Note: the PDK is modified. The flow below ran on IHP SG13G2 with a modified .lib file, in which the cells' delays, pin capacitances and power were randomly rescaled. The results are therefore not those of the original IHP SG13G2. The other PDK files (.lef, .gds, wire RC) are unchanged.

===== src/rtl/hazard_ctrl_pkg.sv =====
// Shared state encodings and sizing helpers for the pipeline hazard controller.
package hazard_ctrl_pkg;
   localparam int STATE_W = 2;

   typedef enum logic [STATE_W-1:0] {
      ST_RUN        = 2'd0,
      ST_LOAD_STALL = 2'd1,
      ST_FLUSH      = 2'd2,
      ST_MEM_WAIT   = 2'd3
   } state_e;

   function automatic int max2(input int a, input int b);
      return (a > b) ? a : b;
   endfunction
endpackage


===== src/rtl/sat_counter.sv =====
// Saturating up-counter with synchronous clear; clear wins over increment.
module sat_counter #(
   parameter int W = 16
) (
   input  logic         clock,
   input  logic         resetn,
   input  logic         clr,
   input  logic         inc,
   output logic [W-1:0] q
);
   logic [W-1:0] q_q, q_d;

   // next count: clear, else step unless already all-ones
   always_comb begin
      q_d = q_q;
      if (clr)
         q_d = '0;
      else if (inc && !(&q_q))
         q_d = q_q + 1'b1;
   end

   // count register
   always_ff @(posedge clock or negedge resetn) begin
      if (!resetn) q_q <= '0;
      else         q_q <= q_d;
   end

   assign q = q_q;
endmodule


===== src/rtl/hazard_ctrl.sv =====
// Pipeline sequencing for IF/ID, ID/EX and PC: load-use bubbles, taken-branch
// flushes and a full freeze while data memory is busy, plus debug counters.
module hazard_ctrl
   import hazard_ctrl_pkg::*;
#(
   parameter int ADDR_W      = 6,
   parameter int CNT_W       = 16,
   parameter int LOAD_STALLS = 1,
   parameter int BR_PENALTY  = 1
) (
   input  logic               clock,
   input  logic               resetn,
   input  logic [ADDR_W-1:0]  id_rs,
   input  logic [ADDR_W-1:0]  id_rt,
   input  logic               id_rs_used,
   input  logic               id_rt_used,
   input  logic [ADDR_W-1:0]  ex_rd,
   input  logic               ex_mem_read,
   input  logic               ex_br_taken,
   input  logic               mem_busy,
   input  logic               cnt_clr,
   output logic               pc_we,
   output logic               ifid_we,
   output logic               ifid_flush,
   output logic               idex_we,
   output logic               idex_flush,
   output logic [STATE_W-1:0] state,
   output logic [CNT_W-1:0]   stall_cnt,
   output logic [CNT_W-1:0]   flush_cnt
);
   localparam int REM_MAX = max2(LOAD_STALLS, BR_PENALTY);
   localparam int REM_W   = $clog2(REM_MAX + 1);
   localparam logic [REM_W-1:0] LS_INIT = REM_W'(LOAD_STALLS - 1);
   localparam logic [REM_W-1:0] BP_INIT = REM_W'(BR_PENALTY - 1);
   localparam logic [REM_W-1:0] REM_ONE = REM_W'(1);

   state_e           state_q, state_d;
   logic [REM_W-1:0] rem_q, rem_d;
   logic             pc_we_c, ifid_we_c, ifid_flush_c, idex_we_c, idex_flush_c;
   logic             flush_evt;
   logic             hazard;

   // r0 is hardwired, so a load targeting it never forms a dependency
   function automatic logic load_use(
      input logic [ADDR_W-1:0] rs, input logic [ADDR_W-1:0] rt,
      input logic rs_used, input logic rt_used,
      input logic [ADDR_W-1:0] rd, input logic mem_read);
      return mem_read && (rd != '0) &&
             ((rs_used && (rs == rd)) || (rt_used && (rt == rd)));
   endfunction

   assign hazard = load_use(id_rs, id_rt, id_rs_used, id_rt_used, ex_rd, ex_mem_read);

   // enables, flushes and next state; mem_busy > branch > hazard everywhere
   always_comb begin
      state_d      = state_q;
      rem_d        = rem_q;
      pc_we_c      = 1'b0;
      ifid_we_c    = 1'b0;
      ifid_flush_c = 1'b0;
      idex_we_c    = 1'b0;
      idex_flush_c = 1'b0;
      flush_evt    = 1'b0;
      if (mem_busy) begin
         // whole pipe frozen; a stall/flush in progress simply resumes later
         if (state_q == ST_RUN) state_d = ST_MEM_WAIT;
      end else begin
         case (state_q)
            ST_MEM_WAIT: state_d = ST_RUN;
            ST_FLUSH: begin
               {pc_we_c, ifid_we_c, idex_we_c} = 3'b111;
               {ifid_flush_c, idex_flush_c}    = 2'b11;
               rem_d = rem_q - 1'b1;
               if (rem_q == REM_ONE) state_d = ST_RUN;
            end
            ST_LOAD_STALL: begin
               idex_we_c    = 1'b1;
               idex_flush_c = 1'b1;
               rem_d = rem_q - 1'b1;
               if (rem_q == REM_ONE) state_d = ST_RUN;
            end
            default: begin
               if (ex_br_taken) begin
                  {pc_we_c, ifid_we_c, idex_we_c} = 3'b111;
                  {ifid_flush_c, idex_flush_c}    = 2'b11;
                  flush_evt = 1'b1;
                  if (BR_PENALTY > 1) begin
                     rem_d   = BP_INIT;
                     state_d = ST_FLUSH;
                  end
               end else if (hazard) begin
                  idex_we_c    = 1'b1;
                  idex_flush_c = 1'b1;
                  if (LOAD_STALLS > 1) begin
                     rem_d   = LS_INIT;
                     state_d = ST_LOAD_STALL;
                  end
               end else begin
                  {pc_we_c, ifid_we_c, idex_we_c} = 3'b111;
               end
            end
         endcase
      end
   end

   // state and bubble/flush down-counter
   always_ff @(posedge clock or negedge resetn) begin
      if (!resetn) begin
         state_q <= ST_RUN;
         rem_q   <= '0;
      end else begin
         state_q <= state_d;
         rem_q   <= rem_d;
      end
   end

   assign pc_we      = resetn & pc_we_c;
   assign ifid_we    = resetn & ifid_we_c;
   assign ifid_flush = resetn & ifid_flush_c;
   assign idex_we    = resetn & idex_we_c;
   assign idex_flush = resetn & idex_flush_c;
   assign state      = state_q;

   sat_counter #(.W(CNT_W)) u_stall_cnt (
      .clock(clock), .resetn(resetn), .clr(cnt_clr), .inc(~pc_we), .q(stall_cnt));

   sat_counter #(.W(CNT_W)) u_flush_cnt (
      .clock(clock), .resetn(resetn), .clr(cnt_clr), .inc(flush_evt), .q(flush_cnt));
endmodule


===== config.mk =====
export PLATFORM = ihp-sg13g2
export DESIGN_NAME = hazard_ctrl
export DESIGN_NICKNAME = d
export VERILOG_FILES = /design/src/rtl/hazard_ctrl_pkg.sv /design/src/rtl/sat_counter.sv /design/src/rtl/hazard_ctrl.sv
export SDC_FILE = /design/constraint.sdc
export NUM_CORES = 1
export LEC_CHECK = 0
export BUFFER_PORTS_ARGS = -buffer_cell sg13g2_buf_2
export CELL_PAD_IN_SITES_DETAIL_PLACEMENT = 0
export CELL_PAD_IN_SITES_GLOBAL_PLACEMENT = 1
export CORE_ASPECT_RATIO = 0.5
export CORE_MARGIN = 30
export CORE_UTILIZATION = 45
export CTS_BUF_LIST = sg13g2_buf_4 sg13g2_buf_8
export DETAILED_ROUTE_END_ITERATION = 6
export LIB_FILES = /design/modified/sg13g2_stdcell_typ_1p20V_25C.lib
export PLACE_DENSITY = 0.94
export SYNTH_ARGS = -nofsm -noshare
export SYNTH_HDL_FRONTEND = slang
export SYNTH_SLANG_ARGS = --single-unit

===== constraint.sdc =====
create_clock -name clock -period 2.4 [get_ports clock]
set_input_delay 0.12 -clock clock [delete_from_list [all_inputs] [get_ports clock]]
set_output_delay 0.12 -clock clock [all_outputs]
set_load 0.005 [all_outputs]

===== ihp-sg13g2_excerpts/config.mk =====
# From ihp-sg13g2/config.mk (excerpt)
# The design's config.mk overrides what is set with ?=.
export DONT_USE_CELLS += \
sg13g2_lgcp_1 \
sg13g2_sighold \
sg13g2_slgcp_1 \
sg13g2_dfrbp_2
export CORE_MARGIN ?= 17.5
export PLACE_DENSITY ?= 0.65
export MIN_ROUTING_LAYER    ?= Metal2
export MAX_ROUTING_LAYER    ?= Metal5

===== ihp-sg13g2_excerpts/tech.lef =====
# From ihp-sg13g2/lef/sg13g2_tech.lef (excerpt)
LAYER Metal1
  TYPE ROUTING ;
  DIRECTION HORIZONTAL ;
  PITCH 0.42 ;
  WIDTH 0.16 ;
END Metal1
LAYER Metal2
  TYPE ROUTING ;
  DIRECTION VERTICAL ;
  PITCH 0.48 ;
  WIDTH 0.20 ;
END Metal2
LAYER Metal3
  TYPE ROUTING ;
  DIRECTION HORIZONTAL ;
  PITCH 0.42 ;
  WIDTH 0.20 ;
END Metal3
LAYER Metal4
  TYPE ROUTING ;
  DIRECTION VERTICAL ;
  PITCH 0.48 ;
  WIDTH 0.20 ;
END Metal4
LAYER Metal5
  TYPE ROUTING ;
  DIRECTION HORIZONTAL ;
  PITCH 0.42 ;
  WIDTH 0.20 ;
END Metal5
# From ihp-sg13g2/lef/sg13g2_stdcell.lef (excerpt)
SITE CoreSite
  CLASS CORE ;
  SIZE 0.48 BY 3.78 ;
END CoreSite

===== ihp-sg13g2_excerpts/setRC.tcl =====
# From ihp-sg13g2/setRC.tcl (excerpt)
# Resistance in kohm and capacitance in pF, per um of wire. Final timing uses extracted values instead.
set_layer_rc -layer Metal2 -resistance 2.53519E-03 -capacitance 1.69121E-04
set_layer_rc -layer Metal3 -resistance 1.54329E-03 -capacitance 1.82832E-04
set_layer_rc -layer Metal4 -resistance 6.31424E-04 -capacitance 1.66454E-04
set_layer_rc -layer Metal5 -resistance 6.84051E-04 -capacitance 8.57431E-05
set_wire_rc -signal -resistance 2.07259E-03 -capacitance 1.73072E-04
set_wire_rc -clock -resistance 2.48603E-03 -capacitance 1.44812E-04

===== ihp-sg13g2_excerpts/modified/cells.lib =====
/* modified .lib (not the original values) */
/* Excerpt of the modified library that the flow read. It holds, for a selection of cell families,
   the type with the most total area after synthesis (run 1). It also covers part of the worst setup
   path after layout (run 1). Delay tables are given for some arcs of that path, cut to the rows and
   columns near its slews and loads. Further tables are examples, with their first few index points
   only. Other cells, attributes and tables are omitted. */
/* /design/modified/sg13g2_stdcell_typ_1p20V_25C.lib (modified) */
library (sg13g2_stdcell_typ_1p20V_25C) {
  delay_model : table_lookup;
  capacitive_load_unit (1,pf);
  leakage_power_unit : "1pW";
  time_unit : "1ns";
  voltage_unit : "1V";
  nom_voltage : 1.2;
  power_lut_template (POWER_7x7ds1) {
    variable_1 : input_transition_time;
    variable_2 : total_output_net_capacitance;
  }
  lu_table_template (TIMING_DELAY_7x7ds1) {
    variable_1 : input_net_transition;
    variable_2 : total_output_net_capacitance;
  }
  power_lut_template (passive_POWER_7x1ds1) {
    variable_1 : input_transition_time;
  }
  cell (sg13g2_a21oi_1) {
    area : 9.072;
    cell_leakage_power : 95.0159;
    pin (Y) {
      direction : "output";
      function : "!((A1*A2)+B1)";
      timing () {
        related_pin : "A1";
        timing_sense : negative_unate;
        timing_type : combinational;
        cell_rise (TIMING_DELAY_7x7ds1) {
          index_1 ("0.0186, 0.0966");
          index_2 ("0.001, 0.0234");
          values ( \
            "0.0356518, 0.135814", \
            "0.0552123, 0.160483" \
          );
        }
      }
    }
    pin (A1) {
      direction : "input";
      capacitance : 0.00364684;
      rise_capacitance : 0.00361296;
      fall_capacitance : 0.00368072;
    }
    pin (A2) {
      direction : "input";
      capacitance : 0.00368988;
      rise_capacitance : 0.00374594;
      fall_capacitance : 0.00363382;
    }
    pin (B1) {
      direction : "input";
      capacitance : 0.00348273;
      rise_capacitance : 0.00356805;
      fall_capacitance : 0.00339743;
    }
  }
  cell (sg13g2_and4_1) {
    area : 14.5152;
    cell_leakage_power : 101.779;
    pin (X) {
      direction : "output";
      function : "(A*B*C*D)";
      timing () {
        related_pin : "A";
        timing_sense : positive_unate;
        timing_type : combinational;
        cell_rise (TIMING_DELAY_7x7ds1) {
          index_1 ("0.0186, 0.0966");
          index_2 ("0.001, 0.0234, 0.039");
          values ( \
            "0.0933021, 0.161253, 0.198619", \
            "0.117965, 0.186479, 0.223778" \
          );
        }
      }
    }
    pin (A) {
      direction : "input";
      capacitance : 0.00300961;
      rise_capacitance : 0.00299263;
      fall_capacitance : 0.00302659;
    }
    pin (B) {
      direction : "input";
      capacitance : 0.00316965;
      rise_capacitance : 0.00321343;
      fall_capacitance : 0.00312586;
    }
    pin (C) {
      direction : "input";
      capacitance : 0.00316381;
      rise_capacitance : 0.00321941;
      fall_capacitance : 0.00310821;
    }
    pin (D) {
      direction : "input";
      capacitance : 0.00317392;
      rise_capacitance : 0.00324151;
      fall_capacitance : 0.00310632;
    }
  }
  cell (sg13g2_buf_1) {
    area : 7.2576;
    pin (X) {
      direction : "output";
      function : "A";
      timing () {
        related_pin : "A";
        timing_sense : positive_unate;
        timing_type : combinational;
        cell_fall (TIMING_DELAY_7x7ds1) {
          index_1 ("0.0966, 0.174");
          index_2 ("0.0234, 0.039, 0.0648");
          values ( \
            "0.163456, 0.203648, 0.269704", \
            "0.187984, 0.2283, 0.294532" \
          );
        }
      }
    }
    pin (A) {
      direction : "input";
      capacitance : 0.00255763;
      rise_capacitance : 0.00259078;
      fall_capacitance : 0.00252448;
    }
  }
  cell (sg13g2_buf_16) {
    area : 45.36;
    cell_leakage_power : 1052.9;
    pin (X) {
      direction : "output";
      function : "A";
    }
    pin (A) {
      direction : "input";
      capacitance : 0.0192664;
      rise_capacitance : 0.0195895;
      fall_capacitance : 0.0189433;
    }
  }
  cell (sg13g2_dfrbpq_1) {
    area : 48.9888;
    cell_leakage_power : 357.361;
    pin (Q) {
      direction : "output";
      function : "IQ";
      timing () {
        related_pin : "CLK";
        timing_sense : non_unate;
        timing_type : rising_edge;
        cell_rise (TIMING_DELAY_7x7ds1) {
          index_1 ("0.0186, 0.0966");
          index_2 ("0.0234, 0.039");
          values ( \
            "0.245927, 0.294008", \
            "0.288269, 0.336479" \
          );
        }
      }
    }
    pin (CLK) {
      direction : "input";
      capacitance : 0.0025758;
      rise_capacitance : 0.0027615;
      fall_capacitance : 0.00235916;
      internal_power () {
        rise_power (passive_POWER_7x1ds1) {
          index_1 ("0.0186, 0.0966");
          values ( \
            "0.0100526, 0.00970106" \
          );
        }
      }
    }
    pin (D) {
      direction : "input";
      capacitance : 0.00132025;
      rise_capacitance : 0.00131086;
      fall_capacitance : 0.00132964;
    }
    pin (RESET_B) {
      direction : "input";
      capacitance : 0.00473059;
      rise_capacitance : 0.00473983;
      fall_capacitance : 0.00472289;
    }
    ff (IQ,IQN) {
      clear : "RESET_B'";
      clocked_on : "CLK";
      next_state : "D";
    }
  }
  cell (sg13g2_inv_1) {
    area : 5.4432;
    cell_leakage_power : 39.692;
    pin (Y) {
      direction : "output";
      function : "!(A)";
      timing () {
        related_pin : "A";
        timing_sense : negative_unate;
        timing_type : combinational;
        cell_rise (TIMING_DELAY_7x7ds1) {
          index_1 ("0.0186, 0.0966");
          index_2 ("0.001, 0.0234, 0.039");
          values ( \
            "0.0226212, 0.0933866, 0.140951", \
            "0.0438167, 0.140117, 0.189576" \
          );
        }
      }
    }
    pin (A) {
      direction : "input";
      capacitance : 0.00263805;
      rise_capacitance : 0.00268566;
      fall_capacitance : 0.00259045;
    }
  }
  cell (sg13g2_mux2_1) {
    area : 18.144;
    cell_leakage_power : 293.143;
    pin (X) {
      direction : "output";
      function : "(!S*A0)+(S*A1)";
      timing () {
        related_pin : "A0";
        timing_sense : positive_unate;
        timing_type : combinational;
        cell_rise (TIMING_DELAY_7x7ds1) {
          index_1 ("0.0186, 0.0966, 0.174");
          index_2 ("0.001, 0.0234, 0.039");
          values ( \
            "0.0645429, 0.122237, 0.158501", \
            "0.0935559, 0.151521, 0.187865", \
            "0.113299, 0.171994, 0.208454" \
          );
        }
      }
    }
    pin (A0) {
      direction : "input";
      capacitance : 0.00330885;
      rise_capacitance : 0.00335938;
      fall_capacitance : 0.00325832;
    }
    pin (A1) {
      direction : "input";
      capacitance : 0.00343269;
      rise_capacitance : 0.00348301;
      fall_capacitance : 0.00338236;
    }
    pin (S) {
      direction : "input";
      capacitance : 0.00600987;
      rise_capacitance : 0.00606494;
      fall_capacitance : 0.0059548;
    }
  }
  cell (sg13g2_nand3_1) {
    area : 9.072;
    cell_leakage_power : 110.725;
    pin (Y) {
      direction : "output";
      function : "!(A*B*C)";
      internal_power () {
        related_pin : "C";
        rise_power (POWER_7x7ds1) {
          index_1 ("0.0186, 0.0966");
          index_2 ("0.001, 0.0234, 0.039");
          values ( \
            "0.00162986, 0.00163812, 0.00161066", \
            "0.00148273, 0.00156418, 0.00156016" \
          );
        }
      }
    }
    pin (A) {
      direction : "input";
      capacitance : 0.00290857;
      rise_capacitance : 0.0029449;
      fall_capacitance : 0.00287224;
    }
    pin (B) {
      direction : "input";
      capacitance : 0.00303958;
      rise_capacitance : 0.00314606;
      fall_capacitance : 0.00293311;
    }
    pin (C) {
      direction : "input";
      capacitance : 0.00300896;
      rise_capacitance : 0.00313125;
      fall_capacitance : 0.00288667;
    }
  }
  cell (sg13g2_nand4_1) {
    area : 10.8864;
    pin (Y) {
      direction : "output";
      function : "!(A*B*C*D)";
      timing () {
        related_pin : "A";
        timing_sense : negative_unate;
        timing_type : combinational;
        cell_fall (TIMING_DELAY_7x7ds1) {
          index_1 ("0.0966, 0.174, 0.3294");
          index_2 ("0.0234, 0.039");
          values ( \
            "0.177871, 0.259027", \
            "0.199812, 0.281479", \
            "0.239464, 0.325194" \
          );
        }
      }
    }
    pin (A) {
      direction : "input";
      capacitance : 0.00289974;
      rise_capacitance : 0.00293149;
      fall_capacitance : 0.00286798;
    }
    pin (B) {
      direction : "input";
      capacitance : 0.00304044;
      rise_capacitance : 0.00313805;
      fall_capacitance : 0.00294283;
    }
    pin (C) {
      direction : "input";
      capacitance : 0.00305936;
      rise_capacitance : 0.0031698;
      fall_capacitance : 0.00294892;
    }
    pin (D) {
      direction : "input";
      capacitance : 0.00302933;
      rise_capacitance : 0.00315248;
      fall_capacitance : 0.00290619;
    }
  }
  cell (sg13g2_nor2_1) {
    area : 7.2576;
    cell_leakage_power : 52.2418;
    pin (Y) {
      direction : "output";
      function : "!(A+B)";
      timing () {
        related_pin : "A";
        timing_sense : negative_unate;
        timing_type : combinational;
        cell_rise (TIMING_DELAY_7x7ds1) {
          index_1 ("0.0186, 0.0966");
          index_2 ("0.001, 0.0234");
          values ( \
            "0.0264272, 0.108938", \
            "0.0413347, 0.128545" \
          );
        }
      }
    }
    pin (A) {
      direction : "input";
      capacitance : 0.00361841;
      rise_capacitance : 0.00358449;
      fall_capacitance : 0.00365232;
    }
    pin (B) {
      direction : "input";
      capacitance : 0.00347368;
      rise_capacitance : 0.0035614;
      fall_capacitance : 0.00338595;
    }
  }
  cell (sg13g2_o21ai_1) {
    area : 9.072;
    cell_leakage_power : 73.4512;
    pin (Y) {
      direction : "output";
      function : "!((A1+A2)*B1)";
      timing () {
        related_pin : "A1";
        timing_sense : negative_unate;
        timing_type : combinational;
        cell_rise (TIMING_DELAY_7x7ds1) {
          index_1 ("0.0186, 0.0966, 0.174");
          index_2 ("0.001, 0.0234");
          values ( \
            "0.0427786, 0.143121", \
            "0.0610229, 0.16386", \
            "0.0728858, 0.18161" \
          );
        }
      }
      timing () {
        related_pin : "A2";
        timing_sense : negative_unate;
        timing_type : combinational;
        cell_fall (TIMING_DELAY_7x7ds1) {
          index_1 ("0.0186, 0.0966");
          index_2 ("0.0234, 0.039");
          values ( \
            "0.0855507, 0.12663", \
            "0.107994, 0.149604" \
          );
        }
      }
    }
    pin (A1) {
      direction : "input";
      capacitance : 0.00407958;
      rise_capacitance : 0.00419166;
      fall_capacitance : 0.00396749;
    }
    pin (A2) {
      direction : "input";
      capacitance : 0.00404213;
      rise_capacitance : 0.00426832;
      fall_capacitance : 0.00381593;
    }
    pin (B1) {
      direction : "input";
      capacitance : 0.00388365;
      rise_capacitance : 0.00399254;
      fall_capacitance : 0.00377476;
    }
  }
  cell (sg13g2_or3_1) {
    area : 12.7008;
    cell_leakage_power : 90.223;
    pin (X) {
      direction : "output";
      function : "(A+B+C)";
      timing () {
        related_pin : "A";
        timing_sense : positive_unate;
        timing_type : combinational;
        cell_fall (TIMING_DELAY_7x7ds1) {
          index_1 ("0.0966, 0.174, 0.3294, 0.6408");
          index_2 ("0.001, 0.0234");
          values ( \
            "0.134377, 0.19746", \
            "0.150215, 0.214292", \
            "0.173562, 0.240348", \
            "0.205187, 0.277321" \
          );
        }
      }
    }
    pin (A) {
      direction : "input";
      capacitance : 0.00332061;
      rise_capacitance : 0.00333416;
      fall_capacitance : 0.00330708;
    }
    pin (B) {
      direction : "input";
      capacitance : 0.00323537;
      rise_capacitance : 0.00328241;
      fall_capacitance : 0.00318833;
    }
    pin (C) {
      direction : "input";
      capacitance : 0.00307594;
      rise_capacitance : 0.00319922;
      fall_capacitance : 0.00295268;
    }
  }
  cell (sg13g2_xor2_1) {
    area : 14.5152;
    cell_leakage_power : 136.765;
    pin (X) {
      direction : "output";
      function : "(A^B)";
      timing () {
        related_pin : "A";
        timing_sense : non_unate;
        timing_type : combinational;
        cell_rise (TIMING_DELAY_7x7ds1) {
          index_1 ("0.0186, 0.0966");
          index_2 ("0.001, 0.0234");
          values ( \
            "0.035823, 0.116307", \
            "0.0532772, 0.136498" \
          );
        }
      }
      internal_power () {
        related_pin : "B";
        rise_power (POWER_7x7ds1) {
          index_1 ("0.0186, 0.0966");
          index_2 ("0.001, 0.0234, 0.039");
          values ( \
            "0.00541773, 0.0050985, 0.00493346", \
            "0.00488642, 0.0048441, 0.00473747" \
          );
        }
      }
    }
    pin (A) {
      direction : "input";
      capacitance : 0.00695178;
      rise_capacitance : 0.00703452;
      fall_capacitance : 0.00686902;
    }
    pin (B) {
      direction : "input";
      capacitance : 0.00621409;
      rise_capacitance : 0.00631229;
      fall_capacitance : 0.00611588;
    }
  }
}

# results with the modified .lib
Word-level counts from Yosys, hierarchy flattened
Cells that the tools add are included.
- register bits after elaboration: 35
- output and inout bits: 39
- mux-type cells: 23
- equal/unequal tests: 7
- reduce and logical (&&, ||, !) cells: 21
- $add $sub $neg: 3
- bitwise operators: 6
- operators by type and width (operator ; number):
    2-to-1 mux 16 bit ; 4
    adder 16 x 1 -> 16 bit, second input constant ; 2
    AND reduction 16 bit ; 2
    equality test 6 bit ; 2
    2-to-1 mux 1 bit ; 12
    logical AND 1 bit ; 6
    2-to-1 mux 2 bit ; 3
    case mux 1 bit (2 select lines) ; 3
    nonzero test 6 bit ; 1
    bitwise AND 1 bit ; 4
    equality test 2 bit, second input constant ; 2
    case mux 2 bit (2 select lines) ; 1
    nonzero test 2 bit ; 2
    OR reduction 2 bit ; 2
    inequality test 3 x 1 -> 1 bit, second input constant ; 1
    AND reduction 3 bit ; 1
    nonzero test 3 bit ; 1
    OR reduction 3 bit ; 1
    equality test 2 x 1 -> 1 bit, second input constant ; 1
    logical NOT 1 bit ; 2
    logical NOT 2 bit ; 1
    inequality test 2 x 1 -> 1 bit, second input constant ; 1
    inverter 1 bit ; 2
    AND reduction 2 bit ; 1
    other kinds (2) ; 2

Logic depth before layout (Yosys ltp)
Gate-level depths: netlist (run 1).
- depth after elaboration: 13
- depth in mapped cells: 8

Cells and area by module
From an unflattened synthesis (run 1), not the netlist that was laid out.
- cells, all modules: 223
- area, all modules: 3527.2 µm²
- by module, submodules not included (module ; cells an instance ; area an instance (µm²) ; times used):
    sat_counter ; 94 ; 1551.3 ; 2
    hazard_ctrl ; 35 ; 424.5 ; 1

Least setup slack after synthesis (run 1)
No wires, ideal clock.
- path kind: register to register
- from: register u_stall_cnt.q_q[0], in the netlist u_stall_cnt.q[0]
- to: register u_stall_cnt.q_q[5], in the netlist u_stall_cnt.q[5]
- slack: 1.248 ns
- path buffers: 2
- clock period less this slack: 1.152 ns
- stages on the path, launching flop included: 9
- required time: 2.267 ns
- arrival: 1.020 ns
- cell sequence: dfrbpq_1 nand4_1 or3_1 o21ai_1 o21ai_1 buf_8 buf_16 a21o_1 a21oi_2
- longest elaborated chain between the ends: 4
- elaborated cells between the ends (all ways): 7
- classes of those cells: add/sub: 1; mux: 2; reduce/logical: 4
- RTL lines (element ; RTL line ; text):
    start: declaration ; sat_counter.sv:11 ; logic [W-1:0] q_q, q_d;
    start signal: assignment ; sat_counter.sv:25 ; else q_q <= q_d;
    parallel branches: the longest is 4 deep, another holds adder 16 x 1 -> 16 bit ; -- ;
Several ways; the timed one is not identified. The select of a mux whose other input is x is not followed.
A chain may end at the register's enable or synchronous reset.

Worst setup path in the final report (run 1)
- from: register u_stall_cnt.q_q[0], in the netlist u_stall_cnt.q[0]
- to: register u_stall_cnt.q_q[3], in the netlist u_stall_cnt.q[3]
Same word-level chain as after synthesis.

The excerpt's cells in the synthesized netlist (run 1)
- instances and area (cell ; number ; area of all instances (µm²)):
    dfrbpq_1 ; 33 ; 1616.6
    xor2_1 ; 14 ; 203.2
    nand3_1 ; 19 ; 172.4
    nor2_1 ; 23 ; 166.9
    a21oi_1 ; 13 ; 117.9
    inv_1 ; 15 ; 81.6
    nand4_1 ; 7 ; 76.2
    and4_1 ; 5 ; 72.6
    mux2_1 ; 4 ; 72.6
    buf_16 ; 1 ; 45.4
    o21ai_1 ; 5 ; 45.4
    buf_1 ; 5 ; 36.3
    or3_1 ; 1 ; 12.7
    types not in the excerpt (17) ; 70 ; 792.9
    all cells ; 215 ; 3512.6

Cell delays on the worst setup path of the routed design (run 1)
Extracted parasitics: loads include the wires, and delays are computed at the effective capacitance, not at the whole load.
- path kind: register to register
- launch clock arrival: 0.2680 ns
- arcs (cell ; pins ; transitions ; wire delay to the input (ns) ; input transition (ns) ; output load (pF) ; arc delay (ns) ; arrival at the output (ns)):
    dfrbpq_1 ; CLK to Q ; rise to rise ; 0.0000 ; 0.0450 ; 0.0310 ; 0.2835 ; 0.5515
    nand4_1 ; A to Y ; rise to fall ; 0.0004 ; 0.1457 ; 0.0312 ; 0.2321 ; 0.7840
    or3_1 ; A to X ; fall to fall ; 0.0006 ; 0.2407 ; 0.0148 ; 0.2003 ; 0.9849
    o21ai_1 ; A1 to Y ; fall to rise ; 0.0002 ; 0.0605 ; 0.0047 ; 0.0694 ; 1.0546
    o21ai_1 ; A2 to Y ; rise to fall ; 0.0000 ; 0.0590 ; 0.0314 ; 0.1179 ; 1.1724
    buf_1 ; A to X ; fall to fall ; 0.0010 ; 0.1278 ; 0.0347 ; 0.2024 ; 1.3758
    a21o_1 ; A2 to X ; fall to fall ; 0.0002 ; 0.1305 ; 0.0064 ; 0.1194 ; 1.4955
    a21oi_1 ; A1 to Y ; fall to rise ; 0.0001 ; 0.0283 ; 0.0027 ; 0.0457 ; 1.5412
- arrival: 1.5413 ns
- required time: 2.5346 ns
- slack: 0.9934 ns

# results with the modified .lib
==> results of run 1 <==
-- power by group --
| group | total, mW | internal [mW] | switching [mW] |
|---|---|---|---|
| logic | 0.0635 | 0.0237 | 0.0398 |
| registers | 0.685 | 0.680 | 0.00509 |
| clock network | 0.246 | 0.107 | 0.139 |
-- per-layer routing --
metal | vias to the layer above | track usage
Metal1 | 933 | -
Metal2 | 761 | 0.125
Metal3 | 20 | 0.0668
Metal5 | - | 0
Metal4 | 0 | 0
-- how the worst max path moves through the flow --
stage	end	slack [ps]	cells after the start
final	u_stall_cnt.q[3]$_DFFE_PN0P_	990	7
after global routing	u_stall_cnt.q[2]$_DFFE_PN0P_	880	7
after global placement	u_stall_cnt.q[3]$_DFFE_PN0P_	1040	7
after floorplan	u_stall_cnt.q[5]$_DFFE_PN0P_	1250	8
after detailed placement	u_stall_cnt.q[3]$_DFFE_PN0P_	990	7
after CTS	u_stall_cnt.q[2]$_DFFE_PN0P_	970	7
-- logic make-up (layout without fill, tap and decap cells) --
logic type / count (synthesis) / count (layout) / share of synthesized area
xor gates and xnor gates: 25 / 25 / 0.103
muxes: 4 / 4 / 0.0207
DFF: 33 / 33 / 0.460
buffers and inverters: 25 / 108 / 0.0625
and+or+nand+nor: 97 / 97 / 0.258
AOI/OAI and AO/OA: 31 / 31 / 0.0950
-- through the flow --
step	total power, mW	util	hold slack, ps
after global placement	0.756	0.538	239
after floorplan	0.725	-	214
after detailed placement	0.758	0.538	239
after global routing	1.03	0.562	1.05
final	0.994	0.562	22.5
after CTS	1.00	0.562	12.5
-- repair_timing --
item / CTS / global route
gates resized for setup: 0 / 0
endpoints found under the hold margin: 1 / 0
hold buffers: 1 / 0
-- sequential cells by signal, indices dropped and copies added, names as in the netlist --
name           flops
u_stall_cnt.q     16
u_flush_cnt.q     16
state              1
-- cells in the mapped netlist --
cell type   n  area, sq um
nand3_1    19          172
nand2b_1    3         27.2
buf_16      1         45.4
a21oi_1    13          118
xor2_1     14          203
buf_1       5         36.3
xnor2_1    11          160
nor2_1     23          167
nor2b_1     7         63.5
a22oi_1     1         10.8
nor3_1     10         90.7
dfrbpq_1   33         1620
or3_1       1         12.7
and4_1      5         72.6
nor4_1      2         21.8
buf_4       1         14.5
and4_2      3         49.0
and3_1      2         25.4
inv_1      15         81.6
o21ai_1     5         45.4
buf_2       2         18.1
nand2_1     8         58.1
nand4_1     7         76.2
a21oi_2     1         14.5
nand3b_1    2         25.4
buf_8       1         23.6
a221oi_1    3         43.5
and2_1      5         45.4
mux2_1      4         72.6
a21o_1      8          102
-- cell type report --
| type | instances | area (sq um) | share of cell area |
|---|---|---|---|
| multi-input combinational | 157 | 1680 | 0.397 |
| sequential | 33 | 1620 | 0.382 |
| timing repair buffer | 77 | 684 | 0.162 |
| clock buffer | 9 | 131 | 0.0309 |
| inverter | 15 | 81.6 | 0.0193 |
| clock inverter | 7 | 38.1 | 0.00901 |
==> results.json, run 1 <==
{
  "viasPerCell": 5.75,
  "row_count": 16,
  "grt_max_degree": 9,
  "max_cap_violations": 0,
  "cts_buffer_depth": 2,
  "top_layer_used": "Metal4",
  "numPortBuffers": 64,
  "cp-startpoint": "u_stall_cnt.q[0]$_DFFE_PN0P_",
  "grt_pass1_wl_um": 11900,
  "final_common_cell": "buf_2",
  "grt_pass1_vias": 1740,
  "dp_cells": 281,
  "outcome": "completed",
  "startpoint_type": "flip-flop",
  "metal3_length_um": 3010,
  "num_io_pins": 65,
  "slew_headroom": 0.891,
  "vias": 1714,
  "cp_num_buf_inv": 1,
  "antenna_left": 0,
  "hold_path_class": "in2reg",
  "grt.total_usage": 0.0466,
  "min_to": "u_flush_cnt.q[6]$_DFFE_PN0P_",
  "core_area_sq_um": 7520,
  "path_cells": "nand4_1, or3_1, o21ai_1, o21ai_1, buf_1, a21o_1, a21oi_1",
  "ys.warnings.count": 1,
  "metal2_length_um": 4800,
  "reg2reg_slack_ps": 990,
  "drt_iter0_markers": 83,
  "clock_sinks": 33,
  "cts_tree": "built",
  "final_cell_area_sq_um": 4230,
  "fillers": 418,
  "wl_metal4_um": 74,
  "grt_setup_unrepaired": "false",
  "cp_max_fo": 8,
  "required_ps": 2530,
  "syn_nets": 241,
  "place_hpwl_um": 6380,
  "r2r_cells": 7,
  "drv_fanout": 0,
  "clk_pin_slew_ps": 50,
  "htree_levels": 3,
  "clock-root-buffer": "buf_4",
  "cts_setup_buffers": 0,
  "place.gp.congestion": 0.519,
  "numCtsBuffers": 9,
  "postSynthAreaPerCell_sq_um": 16.3,
  "dp_slack_ps": 990,
  "drv_slew": 0,
  "hold_depth": 2,
  "critPathArrivalTime_ps": 1540,
  "antennaDiodeCount": 0,
  "ys_seq_elements": 33,
  "drive_gt1_frac": 0.258,
  "peakVddDrop_uv": 1910,
  "syn_area_sq_um": 3510,
  "tightestPinTransition_ps": 273,
  "firstDrtPassIters": 4,
  "skew_ps": 4.31,
  "path_common_cell": "o21ai_1",
  "finalHoldViolCount": 0,
  "final_cells": 298,
  "drcViolationCount": 0,
  "r2r_end": "u_stall_cnt.q[3]$_DFFE_PN0P_",
  "p_per_area_nw_per_um2": 235,
  "cp_slowest_cell": "dfrbpq_1",
  "finalNetCount": 319,
  "cp_top_family": "simple AND/OR/NAND/NOR gates",
  "min_period_over_period": 0.586,
  "taps": 0,
  "most-common-layout-cells": "64 x buf_2, 33 x dfrbpq_1, 23 x nor2_1, 22 x inv_1, 19 x nand3_1",
  "grt_remaining_overflow": 0,
  "dpl_cell_area_sq_um": 4040,
  "ys_types": 30,
  "setup_slack_ps": 993,
  "min_from": "cnt_clr",
  "tns_ps": 0,
  "initial_utilization": 0.467,
  "yosysSeqAreaShare": 0.460,
  "fmax_mhz": 711,
  "dieWidth_um": 185,
  "r2r-start": "u_stall_cnt.q[0]$_DFFE_PN0P_",
  "min_period_ps": 1410,
  "clk_latency_ps": 270,
  "area_growth_pct": 20.4,
  "finalWirelength_um": 7890,
  "end_kind": "flip-flop",
  "leakage_nw": 161,
  "critPathKind": "reg2reg",
  "die_height_um": 122,
  "die_area_sq_um": 22700,
  "crit_path_max_incr_delay_ps": 280,
  "wl_per_cell_um": 26.5,
  "grt_antenna_before_repair": 0,
  "setup_viol": 0,
  "netlist_instances": 215
}
(Power assumes the default switching activity.)
==> inputs of run 2 (changes only) <==
--- a/config.mk
+++ b/config.mk
@@ -10,11 +10,11 @@
 export CELL_PAD_IN_SITES_GLOBAL_PLACEMENT = 1
 export CORE_ASPECT_RATIO = 0.5
 export CORE_MARGIN = 30
-export CORE_UTILIZATION = 45
+export CORE_UTILIZATION = 38
 export CTS_BUF_LIST = sg13g2_buf_4 sg13g2_buf_8
 export DETAILED_ROUTE_END_ITERATION = 6
 export LIB_FILES = /design/modified/sg13g2_stdcell_typ_1p20V_25C.lib
-export PLACE_DENSITY = 0.94
+export PLACE_DENSITY = 0.85
 export SYNTH_ARGS = -nofsm -noshare
 export SYNTH_HDL_FRONTEND = slang
 export SYNTH_SLANG_ARGS = --single-unit
==> constraint.sdc (replaced) <==
create_clock -name clock -period 1.2 [get_ports clock]
set_input_delay 0.06 -clock clock [delete_from_list [all_inputs] [get_ports clock]]
set_output_delay 0.06 -clock clock [all_outputs]
set_load 0.005 [all_outputs]
# results with the modified .lib
==> run 2 against run 1 <==
Global-route usage shrank 0.28 points. Non-clock buffer count grew 27. Maximum frequency grew 22%. Final area grew 5.0%. Count of clock-buffer cells in the layout is the same. First-iteration DRC count grew 22%. Critical endpoint is now u_stall_cnt.q[12]$_DFFE_PN0P_.
==> results.json, run 2 (synthesis results as in run 1) <==
{
  "initial_utilization": 0.404,
  "min_to": "u_flush_cnt.q[11]$_DFFE_PN0P_",
  "numCtsBuffers": 9,
  "grt_pass1_wl_um": 12200,
  "drive_gt1_frac": 0.246,
  "drt_iter0_markers": 101,
  "crit_path_max_incr_delay_ps": 220,
  "place.gp.congestion": 0.496,
  "num_io_pins": 65,
  "tightestPinTransition_ps": 251,
  "die_area_sq_um": 25100,
  "place_hpwl_um": 6770,
  "outcome": "completed",
  "dp_slack_ps": 44.1,
  "clk_pin_slew_ps": 50,
  "most-common-layout-cells": "64 x buf_2, 38 x buf_1, 32 x dfrbpq_1, 23 x nor2_1, 22 x inv_1",
  "tns_ps": 0,
  "min_period_over_period": 0.964,
  "skew_ps": 5.99,
  "intPower_mw": 1.63,
  "clk_latency_ps": 270,
  "p_sw_frac": 0.183,
  "grt_max_degree": 9,
  "end_kind": "flip-flop",
  "core_area_sq_um": 8700,
  "r2r_cells": 6,
  "leakage_nw": 204,
  "required_ps": 1350,
  "fmax_mhz": 864,
  "taps": 0,
  "antenna_left": 0,
  "cts_buffer_depth": 2,
  "grt_pass1_vias": 1800,
  "p_per_area_nw_per_um2": 449,
  "die_height_um": 128,
  "finalWirelength_um": 8270,
  "path_cells": "nand4_1, buf_1, nor2_1, and4_1, and4_1, mux2_1",
  "drcViolationCount": 0,
  "setup_slack_ps": 42.8,
  "comb_power_share": 0.072,
  "holdWs_ps": 65.3,
  "final_common_cell": "buf_2",
  "grt.total_usage": 0.0438,
  "cp_max_fo": 6,
  "drv_slew": 0,
  "setup_viol": 0,
  "r2r-start": "u_stall_cnt.q[3]$_DFFE_PN0P_",
  "viasPerCell": 5.45,
  "numPortBuffers": 64,
  "p_sw_uw": 364,
  "firstDrtPassIters": 4,
  "cp_top_family": "simple AND/OR/NAND/NOR gates",
  "finalHoldViolCount": 0,
  "r2r_end": "u_stall_cnt.q[12]$_DFFE_PN0P_",
  "area_growth_pct": 26.4,
  "slew_headroom": 0.900,
  "grt_antenna_before_repair": 0,
  "hold_path_class": "in2reg",
  "hold_depth": 5,
  "critPathKind": "reg2reg",
  "min_period_ps": 1160,
  "reg2reg_slack_ps": 40,
  "row_count": 17,
  "fillers": 509,
  "startpoint_type": "flip-flop",
  "vias": 1770,
  "clock-root-buffer": "buf_4",
  "critPathArrivalTime_ps": 1310,
  "wl_per_cell_um": 25.4,
  "cp_slowest_cell": "and4_1",
  "path_common_cell": "and4_1",
  "htree_levels": 3,
  "drv_fanout": 0,
  "cp_num_buf_inv": 1,
  "clock_sinks": 33,
  "totalPowerFinal_mw": 1.99,
  "min_from": "ex_br_taken",
  "seqPwrFrac": 0.686,
  "grt_remaining_overflow": 0,
  "peakVddDrop_uv": 7710,
  "cts_tree": "built",
  "finalNetCount": 346,
  "max_cap_violations": 0,
  "clock_power_share": 0.242,
  "dieWidth_um": 196,
  "antennaDiodeCount": 0
}
==> run 2: tightest hold or removal path: cells and delay by family <==
kind / cells / cell delay, ps
buffers and inverters: 1 / 80
and+or+nand+nor: 4 / 160
==> run 2: power groups by stage <==
stage	Clock, mW	Sequential, mW	Combinational [mW]
final	0.482	1.37	0.144
after global routing	0.549	1.36	0.159
after CTS	0.502	1.36	0.143
after detailed placement	0	1.38	0.141
after global placement	0	1.38	0.137
after floorplan	0	1.39	0.0622
==> run 2: layout make-up <==
type / count / area (sq um) / share of cell area
clock buffer: 9 / 131 / 0.0294
clock inverter: 7 / 38.1 / 0.00858
inverter: 15 / 81.6 / 0.0184
multi-input combinational: 157 / 1680 / 0.379
sequential: 33 / 1620 / 0.365
timing repair buffer: 104 / 887 / 0.200
==> run 2: worst max-delay path by stage <==
stage | from | end | slack [ps] | depth (start not counted)
floorplan | u_stall_cnt.q[0]$_DFFE_PN0P_ | u_stall_cnt.q[5]$_DFFE_PN0P_ | 50 | 8
global placement | u_stall_cnt.q[3]$_DFFE_PN0P_ | u_stall_cnt.q[2]$_DFFE_PN0P_ | 70 | 7
detailed placement | u_stall_cnt.q[2]$_DFFE_PN0P_ | u_stall_cnt.q[1]$_DFFE_PN0P_ | 40 | 7
CTS | state[0]$_DFFE_PN0P_ | ifid_we | 3 | 7
global route | state[0]$_DFFE_PN0P_ | ifid_we | -5 | 6
finish | u_stall_cnt.q[3]$_DFFE_PN0P_ | u_stall_cnt.q[12]$_DFFE_PN0P_ | 40 | 6
==> run 2: metrics by stage <==
stage / util / instances / cell area, sq um
floorplan: - / 215 / 3510
global placement: 0.483 / 303 / 4200
detailed placement: 0.483 / 303 / 4200
CTS: 0.505 / 320 / 4390
global route: 0.510 / 325 / 4440
finish: 0.510 / 325 / 4440
==> run 2: routing by layer <==
metal   routed length [um]  global-route usage  share of wire
Metal4                  89                   0          0.011
Metal2                5190               0.123           0.63
Metal3                2980              0.0602           0.36
Metal5                   0                   0              0
==> run 2: repair_timing <==
item                                   in CTS  in global routing
hold buffers                                1                  0
pin swaps                                   0                  2
gates resized for setup                     1                  3
cloned                                      0                  0
endpoints found under the hold margin       1                  0
setup endpoints to repair                   2                  9
setup buffers                               0                  6
==> inputs of run 3 (changes only) <==
--- a/config.mk
+++ b/config.mk
@@ -10,11 +10,11 @@
 export CELL_PAD_IN_SITES_GLOBAL_PLACEMENT = 1
 export CORE_ASPECT_RATIO = 0.5
 export CORE_MARGIN = 30
-export CORE_UTILIZATION = 38
+export CORE_UTILIZATION = 42
 export CTS_BUF_LIST = sg13g2_buf_4 sg13g2_buf_8
 export DETAILED_ROUTE_END_ITERATION = 6
 export LIB_FILES = /design/modified/sg13g2_stdcell_typ_1p20V_25C.lib
-export PLACE_DENSITY = 0.85
+export PLACE_DENSITY = 0.89
 export SYNTH_ARGS = -nofsm -noshare
 export SYNTH_HDL_FRONTEND = slang
 export SYNTH_SLANG_ARGS = --single-unit
==> constraint.sdc (replaced) <==
create_clock -name clock -period 1.3 [get_ports clock]
set_input_delay 0.065 -clock clock [delete_from_list [all_inputs] [get_ports clock]]
set_output_delay 0.065 -clock clock [all_outputs]
set_load 0.005 [all_outputs]
# results with the modified .lib
==> run 3 against run 2 <==
Sequential power is 8% lower. Setup slack better by 64 ps. Clock power is 7.1% lower. Sequential share of layout area is 0.83 points higher. Global-route usage is 0.27 points higher. Wire length is 1.4% lower. Sequential cell count stayed put. Die area is 5.9% lower. Clock skew is 2.9 ps lower. Power is 7.7% lower. Core utilization is 1.4 points higher. First-iteration DRC count is 41% lower. Highest routed layer unchanged.
==> results.json, run 3 (synthesis results as in run 1) <==
{
  "outcome": "completed",
  "numCtsBuffers": 9,
  "clock-root-buffer": "buf_4",
  "die_height_um": 125,
  "final_cells": 309,
  "initial_utilization": 0.425,
  "grt_antenna_before_repair": 0,
  "antennaDiodeCount": 0,
  "finalNetCount": 330,
  "cp_slowest_cell": "dlygate4sd3_1",
  "htree_levels": 3,
  "dp_cells": 290,
  "core_area_sq_um": 8270,
  "cts_tree": "built",
  "tns_ps": 0,
  "antenna_left": 0,
  "grt_setup_unrepaired": "false",
  "p_per_area_nw_per_um2": 424,
  "drv_slew": 0,
  "numPortBuffers": 64,
  "critPathKind": "in2out",
  "required_ps": 1240,
  "area_growth_pct": 23.5,
  "path_cells": "dlygate4sd3_1, buf_2, nor2_1, nand2_1, inv_1, o21ai_1, buf_4, inv_1, buf_2",
  "finalWirelength_um": 8150,
  "max_cap_violations": 0,
  "clk_pin_slew_ps": 50,
  "grt.total_usage": 0.0465,
  "grt_pass1_vias": 1825,
  "fillers": 480,
  "dieWidth_um": 189,
  "row_count": 17,
  "vias": 1769,
  "place.gp.congestion": 0.503,
  "fmax_mhz": 838,
  "grt_pass1_wl_um": 12300,
  "setup_viol": 0,
  "metal3_length_um": 2880,
  "reg2reg_slack_ps": 110,
  "skew_ps": 3.09,
  "viasPerCell": 5.72,
  "finalHoldViolCount": 0,
  "taps": 0,
  "wl_metal4_um": 128,
  "hold_depth": 5,
  "min_period_over_period": 0.918,
  "clk_latency_ps": 270,
  "hold_path_class": "in2reg",
  "tightestPinTransition_ps": 255,
  "place_hpwl_um": 6630,
  "crit_path_max_incr_delay_ps": 420,
  "grt_remaining_overflow": 0,
  "clock_sinks": 33,
  "metal2_length_um": 5150,
  "die_area_sq_um": 23600,
  "slew_headroom": 0.898,
  "firstDrtPassIters": 4,
  "r2r_cells": 7,
  "drt_iter0_markers": 60,
  "leakage_nw": 190,
  "startpoint_type": "primary input",
  "end_kind": "output port",
  "drcViolationCount": 0,
  "drive_gt1_frac": 0.259,
  "wl_per_cell_um": 26.4,
  "cts_buffer_depth": 2,
  "critPathArrivalTime_ps": 1130,
  "grt_max_degree": 9,
  "cp_max_fo": 7,
  "min_period_ps": 1190,
  "num_io_pins": 65,
  "drv_fanout": 0,
  "final_common_cell": "buf_2",
  "most-common-layout-cells": "66 x buf_2, 33 x dfrbpq_1, 23 x nor2_1, 22 x inv_1, 19 x nand3_1",
  "peakVddDrop_uv": 3340
}
-- run 3: worst max-delay path: cells and delay by family --
family / cells / cell delay [ps]
buffers and inverters: 6 / 860
and+or+nand+nor: 2 / 140
AOI/OAI and AO/OA: 1 / 70
-- run 3: what timing repair did --
| action | CTS | global route |
|---|---|---|
| resized for setup | 0 | 3 |
| setup endpoints to repair | 0 | 3 |
| setup buffers | 0 | 0 |
| hold endpoints to repair | 3 | 1 |
| hold buffers | 2 | 1 |
-- run 3: power by group --
| group | internal, mW | switching, mW |
|---|---|---|
| combinational | 0.0491 | 0.0809 |
| sequential | 1.26 | 0.00494 |
| clock | 0.197 | 0.251 |
-- run 3: path summary, 6_finish.rpt --
path,start,endpoint
worst max-delay path,mem_busy,pc_we
worst min-delay path,ex_br_taken,u_flush_cnt.q[12]$_DFFE_PN0P_
worst max register to register,u_stall_cnt.q[11]$_DFFE_PN0P_,u_stall_cnt.q[1]$_DFFE_PN0P_
worst min register to register,u_flush_cnt.q[15]$_DFFE_PN0P_,u_flush_cnt.q[15]$_DFFE_PN0P_
max in group asynchronous,resetn,u_stall_cnt.q[0]$_DFFE_PN0P_
min in group asynchronous,resetn,u_flush_cnt.q[3]$_DFFE_PN0P_
-- run 3: stage by stage --
stage	hold WS (ps)	power, mW	util	instance area [sq um]	setup WS [ps]
floorplan	159	1.34	-	3510	148
global placement	180	1.40	0.497	4110	152
detailed placement	181	1.40	0.497	4110	99.5
CTS	6.14	1.86	0.522	4310	20.3
global route	76.2	1.91	0.525	4340	20.0
finish	70.7	1.84	0.525	4340	107
-- run 3: area by class of cell --
cell class                 count  area [sq um]  share of cell area
clock inverter                 7          38.1             0.00879
sequential                    33          1620               0.373
timing repair buffer          88           793               0.183
multi-input combinational    157          1680               0.387
inverter                      15          81.6              0.0188
clock buffer                   9           131              0.0301
-- run 3: metal layers --
metal   track usage  vias up  part of all wire
Metal1            -      954                 -
Metal2        0.134      779              0.63
Metal4            0        0             0.016
Metal3       0.0608       36              0.35
Metal5            0        -                 0
